File: src/rtl/stream_argmax.sv
// stream_argmax: framed running maximum / argmax with beat count and wrap flag.
// Define ARGMAX_SECOND_EN to add the runner-up score and margin outputs.
module stream_argmax #(
    parameter int DW = 32,
    parameter int IW = 8
) (
    input  logic          clk,
    input  logic          rst,
    input  logic          in_valid,
    output logic          in_ready,
    input  logic [DW-1:0] in_data,
    input  logic          in_last,
    output logic          out_valid,
    input  logic          out_ready,
    output logic [DW-1:0] out_max,
    output logic [IW-1:0] out_idx,
    output logic [IW-1:0] out_cnt,
`ifdef ARGMAX_SECOND_EN
    output logic [DW-1:0] out_second,
    output logic [DW-1:0] out_margin,
`endif
    output logic          out_ovf
);
    typedef logic [DW-1:0] dw_t;
    typedef enum logic [1:0] {IDLE, ACCUM, DONE} state_t;
    state_t state, state_n;
    dw_t max_r;
    logic [IW-1:0] idx_r;
    logic [IW-1:0] cnt_r;
    logic ovf_r;
    logic acc;
    assign in_ready  = state != DONE;
    assign out_valid = state == DONE;
    assign acc       = in_valid && in_ready;
    assign out_max   = max_r;
    assign out_idx   = idx_r;
    assign out_cnt   = cnt_r;
    assign out_ovf   = ovf_r;
    always_ff @(posedge clk) begin
        if (rst) state <= IDLE;
        else     state <= state_n;
    end
    always_comb begin
        state_n = state;
        state_n = (state == DONE) ? (out_ready ? IDLE : DONE)
                : acc             ? (in_last ? DONE : ACCUM)
                :                   state;
    end
    always_ff @(posedge clk) begin
        if (rst) begin
            max_r <= '0;
            idx_r <= '0;
            cnt_r <= '0;
            ovf_r <= 1'b0;
        end else if (acc && state == IDLE) begin
            max_r <= in_data;
            idx_r <= '0;
            cnt_r <= '0;
            ovf_r <= 1'b0;
        end else if (acc) begin
            // the counter wraps past 2^IW-1; the flag stays set for the frame
            cnt_r <= cnt_r + 1'b1;
            ovf_r <= ovf_r | (&cnt_r);
            if (in_data > max_r) begin
                max_r <= in_data;
                idx_r <= cnt_r + 1'b1;
            end
        end
    end
`ifdef ARGMAX_SECOND_EN
    dw_t second_r;
    assign out_second = second_r;
    assign out_margin = max_r - second_r;
    always_ff @(posedge clk) begin
        if (rst) begin
            second_r <= '0;
        end else if (acc && state == IDLE) begin
            second_r <= '0;
        end else if (acc) begin
            // a repeat of the max counts as the runner-up
            if (in_data > max_r)
                second_r <= max_r;
            else if (in_data > second_r || in_data == max_r)
                second_r <= in_data;
        end
    end
`endif
endmodule

File: config.mk
export PLATFORM = ihp-sg13g2
export DESIGN_NAME = stream_argmax
export DESIGN_NICKNAME = d
export VERILOG_FILES = /design/src/rtl/stream_argmax.sv
export SDC_FILE = /design/constraint.sdc
export NUM_CORES = 1
export LEC_CHECK = 0
export ABC_AREA = 1
export BUFFER_PORTS_ARGS = -buffer_cell sg13g2_buf_4
export CORE_MARGIN = 20
export CORE_UTILIZATION = 30
export CTS_CLUSTER_DIAMETER = 100
export DETAILED_ROUTE_END_ITERATION = 6
export GPL_ROUTABILITY_DRIVEN = 0
export PLACE_DENSITY = 0.51
export SYNTH_ARGS = -nofsm -noshare
export SYNTH_HDL_FRONTEND = slang
export SYNTH_SLANG_ARGS = --single-unit
export TNS_END_PERCENT = 30
File: constraint.sdc
create_clock -name clk -period 1.1 [get_ports clk]
set_input_delay 0.055 -clock clk [delete_from_list [all_inputs] [get_ports clk]]
set_output_delay 0.055 -clock clk [all_outputs]
set_load 0.02 [all_outputs]
==> metrics, run 1 <==
result of the run=complete, but fails checks; violations in the final reports=setup timing; total power per unit cell area=573 nW/um2; area added between synthesis and finish=53.8%; Critical Path AT=1530 ps; portion of total power attributed to sequential cells=0.509; stage delay of the slowest cell on the critical path=190 ps; setup slack after layout=-366 ps; Final Setup Violations=40; vias per cell=4.63; Clk Latency, worst-skew pair=180 ps; library cells used by synthesis=28; fill cell count=1260; fmax=682 MHz; TritonCTS clock tree=built; max-slew violation count=0; number of max-fanout violations in the final report=0; Power Total=5.45 mW; routed length on Metal2=8.07 mm; Synth Instances=468; # H-tree levels=3; IO Port Bufs=87; post-layout net count=801; most frequent cells in the layout=sg13g2_buf_1 (146), sg13g2_buf_4 (88), sg13g2_nand2_1 (78); die outline area=33700 um2; final global-route overflow total=0; Metal3 routed WL=6.01 mm; Worst path top cell family by delay=simple AND/OR/NAND/NOR gates; Final Hold Violating Endpoints=0; number of antenna violations at the first check in global routing=0; DP Area=8780 um2; Routed WL per cell=18.6 um; number of DRC markers after the initial detailed-route iteration=79; antenna diode instance count=0; wire length of the first global-routing pass=23.2 mm; share of power burned in combinational logic=0.283; # DRC=0; clock tree root driver cell=sg13g2_buf_8; I/O pin count=88; most common library cell in the layout ignoring fill and taps=sg13g2_buf_1; core region area=20000 um2; Yosys warning total=1; pin slew with the least headroom to its limit=184 ps; Finished Core Util=0.476; via count of the first global-routing pass=3788; dominant cell type by count on the critical path=sg13g2_nand2_2; clock-pin slew reported for the worst setup and hold paths after clock tree synthesis=30 ps; proportion of layout cells with a drive suffix above 1=0.298; kind of start point of the critical path=register; initial core utilization=0.309; Post-Syn Area=6190 um2; area of all sequential standard cells=2510 um2; hold slack final=53.9 ps; largest net degree at the start of global routing=9; critical path's slowest cell=sg13g2_dfrbpq_1; fraction of power consumed by the clock network=0.208; setup repair after global routing missed its margin=true; final worst path period need=1470 ps; global-route usage over all layers=0.0596; leakage power summed over all cells=711 nW; number of vias in the routed layout=3552; crit path capture type=register; list of cells traversed by the critical path=inv_1 > nor2_1 > nor3_1 > nand2_1 > nor2b_2 > nand2b_2 > nor2_2 > nand2_2 > nand2_2 > nand2_2 > nand2_2 > buf_2 > buf_8 > nand2b_1 > nor2b_2; Switch Pwr=1.29 mW; Worst Path Required=1170 ps; reported max-cap violation count=0; critical path class=reg2reg; number of buffers added by the clock tree synthesis step=9; design area=9520 um2; Period Utilization, post-route=1.33; synthesized area per cell=13.2 um2; worst slew margin relative to its limit=0.927; Sum Neg Setup Slack=-13490 ps; DIE HEIGHT=184 um; critical path peak fanout=8; Yosys reg bits=51; Post-DP HPWL=11.8 mm; Std-Cell Rows=37; worst path buffer plus inverter count=3; internal power contribution=4.16 mW; part of the Yosys area used for sequential elements=0.404; number of tap cells added at floorplan=0; area of the multi-input gates=3130 um2; # clock sinks=51; post-route clock skew=4.26 ps; Max IR drop VDD=7.52 mV; detailed-routed wire length on Metal4=240 um; maximum count of clock buffers along a single path=2; wirelength, routed=14.3 mm; die span in x=184 um; post-detailed-route count of antenna-violating nets=0; iteration count of the initial detailed-routing pass=4; Sw Share=0.237; path type of the worst min-delay path=in2reg
-- worst paths after layout --
kind,startpoint,to,slack (ps),depth (start not counted)
worst max-delay path,out_max[30],out_max[20],-370,15
worst min-delay path,in_last,state[1],50,3
worst max register to register,out_max[30],out_max[20],-370,15
worst min register to register,state[1],state[1],290,2
-- worst min-delay path: stages --
cell and delay (ps):
sg13g2_buf_4 60, sg13g2_nand2_1 30, sg13g2_a21oi_1 50
-- sequential cells by signal, summed over array words and instances (netlist names) --
name,flops
out_max,32
out_ovf,1
out_idx,8
state,2
out_cnt,8
-- power groups by stage --
stage	Combinational (mW)	Sequential (mW)	Clock (mW)
2_1_floorplan	0.685	2.88	0
3_3_place_gp	1.35	2.80	0
3_5_place_dp	1.37	2.80	0
4_1_cts	1.48	2.78	1.20
5_1_grt	1.70	2.79	1.26
6_report	1.54	2.78	1.13
-- logic make-up (layout without fill, tap and decap cells) --
logic type             after synthesis  count (layout)  synth area share
flip-flops                          51              51             0.404
buffers and inverters               94             344             0.108
other                                1              51           0.00117
XOR/XNOR                            11              11            0.0258
AO/OA/AOI/OAI                       56              56            0.0844
AND/OR/NAND/NOR                    255             255             0.377
-- layout make-up --
cell class | count | share of cell area
Sequential cell | 51 | 0.264
Clock buffer | 10 | 0.0231
Multi-Input combinational cell | 322 | 0.329
Tie cell | 51 | 0.0389
Timing Repair Buffer | 252 | 0.297
Inverter | 77 | 0.0456
Clock inverter | 5 | 0.00286
-- synth_stat cells --
master	instances	share of area
sg13g2_nor2_2	4	0.0070
sg13g2_buf_8	7	0.027
sg13g2_nand2b_1	8	0.012
sg13g2_o21ai_1	23	0.034
sg13g2_xnor2_1	6	0.014
sg13g2_nor3_2	2	0.0053
sg13g2_nor3_1	6	0.0088
sg13g2_nand3b_1	2	0.0041
sg13g2_nand2b_2	8	0.019
sg13g2_dfrbpq_1	51	0.40
sg13g2_xor2_1	5	0.012
sg13g2_inv_2	4	0.0047
sg13g2_nor2_1	38	0.045
sg13g2_nand4_1	2	0.0035
sg13g2_a22oi_1	5	0.0088
sg13g2_and2_1	1	0.0015
sg13g2_buf_2	1	0.0015
sg13g2_a21oi_2	1	0.0023
sg13g2_nand2_1	83	0.097
sg13g2_nand3_1	36	0.053
sg13g2_tiehi	1	0.0012
sg13g2_nor2b_1	6	0.0088
sg13g2_a21oi_1	27	0.040
sg13g2_nor2b_2	31	0.064
sg13g2_buf_1	9	0.011
sg13g2_inv_1	73	0.064
sg13g2_nand2_2	27	0.047
sg13g2_and3_1	1	0.0021
-- repair_timing --
item,CTS,global route
gates resized for setup,26,29
hold buffers,1,0
setup endpoints to repair,40,48
pin swaps,14,11
hold endpoints to repair,2,0
setup buffers,7,4
-- routing by layer --
| layer | up-vias | global-route usage | share of wire |
|---|---|---|---|
| Metal1 | 2031 | - | - |
| Metal5 | - | 0 | 0.00014 |
| Metal4 | 2 | 0.00107 | 0.017 |
| Metal3 | 50 | 0.0924 | 0.42 |
| Metal2 | 1469 | 0.152 | 0.56 |
-- per-stage QoR --
stage | setup WS, ps | cells
after CTS | -351 | 764
after global routing | -488 | 768
after detailed placement | -397 | 741
after floorplan | -202 | 518
final | -366 | 768
after global placement | -345 | 741
(Power assumes the default switching activity.)
==> inputs of run 2 (changes only) <==
- PLACE_DENSITY: 0.51 -> 0.49
- clock period: 1.1 -> 1.6 ns (I/O delays scaled with it)
==> run 2 against run 1 <==
Compared with the run above: die area unchanged; critical path depth unchanged; combinational power decreased by 45%; the run now ends clean; critical endpoint is now out_max[3]; utilization decreased by 6.4 points; design area decreased by 13%; sequential cell count unchanged; clock power decreased by 31%; power decreased by 35%; maximum frequency decreased by 2.9%; sequential power decreased by 31%; via count decreased by 12%; final cell count decreased by 17%.
==> metrics, run 2 (synthesized netlist as in run 1, its figures left out) <==
iteration count of the initial detailed-routing pass=4 (unchanged); TritonCTS clock tree=built (unchanged); antenna diode instance count=0 (unchanged); crit path capture type=register (unchanged); setup slack after layout=90.7 ps (was -366 ps); via count of the first global-routing pass=3270 (was 3788); number of cells traversed by the worst register-to-register path=15 (unchanged); Metal4 GRT Util=0 (was 0.00107); Setup Slack @ Placement=-1.67 ps (was -397 ps); clock-pin slew reported for the worst setup and hold paths after clock tree synthesis=40 ps (was 30 ps); Power Total=3.54 mW (was 5.45 mW); Period Utilization, post-route=0.943 (was 1.33); # clock sinks=51 (unchanged); global-route layer with the greatest usage=Metal2 (unchanged); Std-Cell Rows=37 (unchanged); path type of the worst min-delay path=in2reg (unchanged); post-route clock skew=6.03 ps (was 4.26 ps); fmax=663 MHz (was 682 MHz); most frequent cells in the layout=sg13g2_buf_4 (96), sg13g2_nand2_1 (81), sg13g2_inv_1 (78) (was sg13g2_buf_1 (146), sg13g2_buf_4 (88), sg13g2_nand2_1 (78)); # H-tree levels=3 (unchanged); number of DRC markers after the initial detailed-route iteration=99 (was 79); IO Port Bufs=87 (unchanged); post-detailed-route count of antenna-violating nets=0 (unchanged); launching element of the worst setup path=out_max[26] (was out_max[30]); vias per cell=4.91 (was 4.63); Routed WL per cell=21.0 um (was 18.6 um); leakage power summed over all cells=779 nW (was 711 nW); worst slew margin relative to its limit=0.903 (was 0.927); final worst path period need=1510 ps (was 1470 ps); Final Hold Violating Endpoints=0 (unchanged); Clk Latency, worst-skew pair=180 ps (about the same); DIE HEIGHT=184 um (unchanged); most common library cell in the layout ignoring fill and taps=sg13g2_buf_4 (was sg13g2_buf_1); Worst Path Required=1660 ps (was 1170 ps); result of the run=finished, final reports clean (was complete, but fails checks); endpoint of the worst setup timing path=out_max[3] (was out_max[20]); hold slack final=35.2 ps (was 53.9 ps); number of max-fanout violations in the final report=0 (unchanged); die span in x=184 um (unchanged); core region area=20000 um2 (unchanged); clock tree root driver cell=sg13g2_buf_8 (unchanged); Metal2 Usage GRT=0.133 (was 0.152); reg-to-reg startpoint=out_max[26] (was out_max[30]); pin slew with the least headroom to its limit=242 ps (was 184 ps); total power per unit cell area=429 nW/um2 (was 573 nW/um2); number of vias in the routed layout=3134 (was 3552); reported max-cap violation count=0 (unchanged); I/O pin count=88 (unchanged); post-layout net count=672 (was 801); number of antenna violations at the first check in global routing=0 (unchanged); final global-route overflow total=0 (unchanged); Critical Path AT=1570 ps (was 1530 ps); global-route usage over all layers=0.0547 (was 0.0596); Worst R2R Setup Slack=90 ps (was -370 ps); Max IR drop VDD=4.79 mV (was 7.52 mV); number of flip-flops in the largest register=32 (unchanged); wire length of the first global-routing pass=20.8 mm (was 23.2 mm); critical path class=reg2reg (unchanged); number of tap cells added at floorplan=0 (unchanged); kind of start point of the critical path=register (unchanged); wirelength, routed=13.4 mm (was 14.3 mm); Metal3 Use GR=0.0904 (was 0.0924); critical path peak fanout=5 (was 8); Post-CTS Hold Buffers=0 (was 1); die outline area=33700 um2 (unchanged); area added between synthesis and finish=33.2% (was 53.8%); endpoint of the worst register-to-register path=out_max[3] (was out_max[20]); Post-DP HPWL=10.9 mm (was 11.8 mm); setup repair after global routing missed its margin=true (unchanged); # DRC=0 (unchanged); Final Setup Violations=0 (was 40); maximum count of clock buffers along a single path=2 (unchanged); number of buffers added by the clock tree synthesis step=9 (unchanged); proportion of layout cells with a drive suffix above 1=0.304 (was 0.298); max-slew violation count=0 (unchanged); initial core utilization=0.309 (unchanged); largest net degree at the start of global routing=9 (unchanged)
## run 2: how the worst min path moves through the flow
stage                     start  endpoint  slack [ps]  cells past startpoint
after global routing        rst  state[0]          20                      2
final                       rst  state[0]          40                      2
after floorplan             rst  state[0]         130                      1
after detailed placement    rst  state[0]         220                      2
after global placement      rst  state[0]         220                      2
after CTS                   rst  state[0]          20                      2
## run 2: timing repair
item	4_1_cts	5_1_grt
setup buffers	0	6
setup endpoints to repair	9	36
endpoints found under the hold margin	0	0
pin swaps	0	6
resized for setup	3	28
## run 2: stage by stage
stage                     area (um2)  TNS, ps  std cells   util
after global placement          7800        0        618  0.390
after global routing            8240     -143        638  0.412
final                           8240        0        638  0.412
after floorplan                 6550        0        518      -
after detailed placement        7800    -1.67        618  0.390
after CTS                       8050        0        632  0.402
## run 2: worst max-delay path, cell delays in order (launching register included)
cell	delay (ps)
sg13g2_dfrbpq_1	190
sg13g2_inv_2	40
sg13g2_nand2_1	40
sg13g2_o21ai_1	90
sg13g2_nor3_2	140
sg13g2_nand2_2	70
sg13g2_nand2b_2	120
sg13g2_nor2_2	110
sg13g2_nand2_2	70
sg13g2_nand2_2	40
sg13g2_nand2_2	80
sg13g2_nand2_2	60
sg13g2_buf_8	100
sg13g2_buf_4	110
sg13g2_nand2_2	50
sg13g2_nor2b_2	80
## run 2: routing by layer
metal	vias to the layer above	wire [um]
Metal1	1765	-
Metal2	1330	7220
Metal3	39	6050
Metal4	0	152
Metal5	-	0
## run 2: layout make-up
type                    instances  area [um2]
clock inverters                 5        27.2
inverters                      77         426
fillers                      1294       11800
clock buffers                   9         212
repair buffers                123        1670
flip-flops and latches         51        2500
multi-input cells             322        3030
tie cells                      51         370
## run 2: power by group
group	switching [mW]	internal, mW	total [mW]
logic	0.427	0.415	0.842
registers	0.0562	1.86	1.92
clock network	0.355	0.424	0.780
total	0.838	2.70	3.54
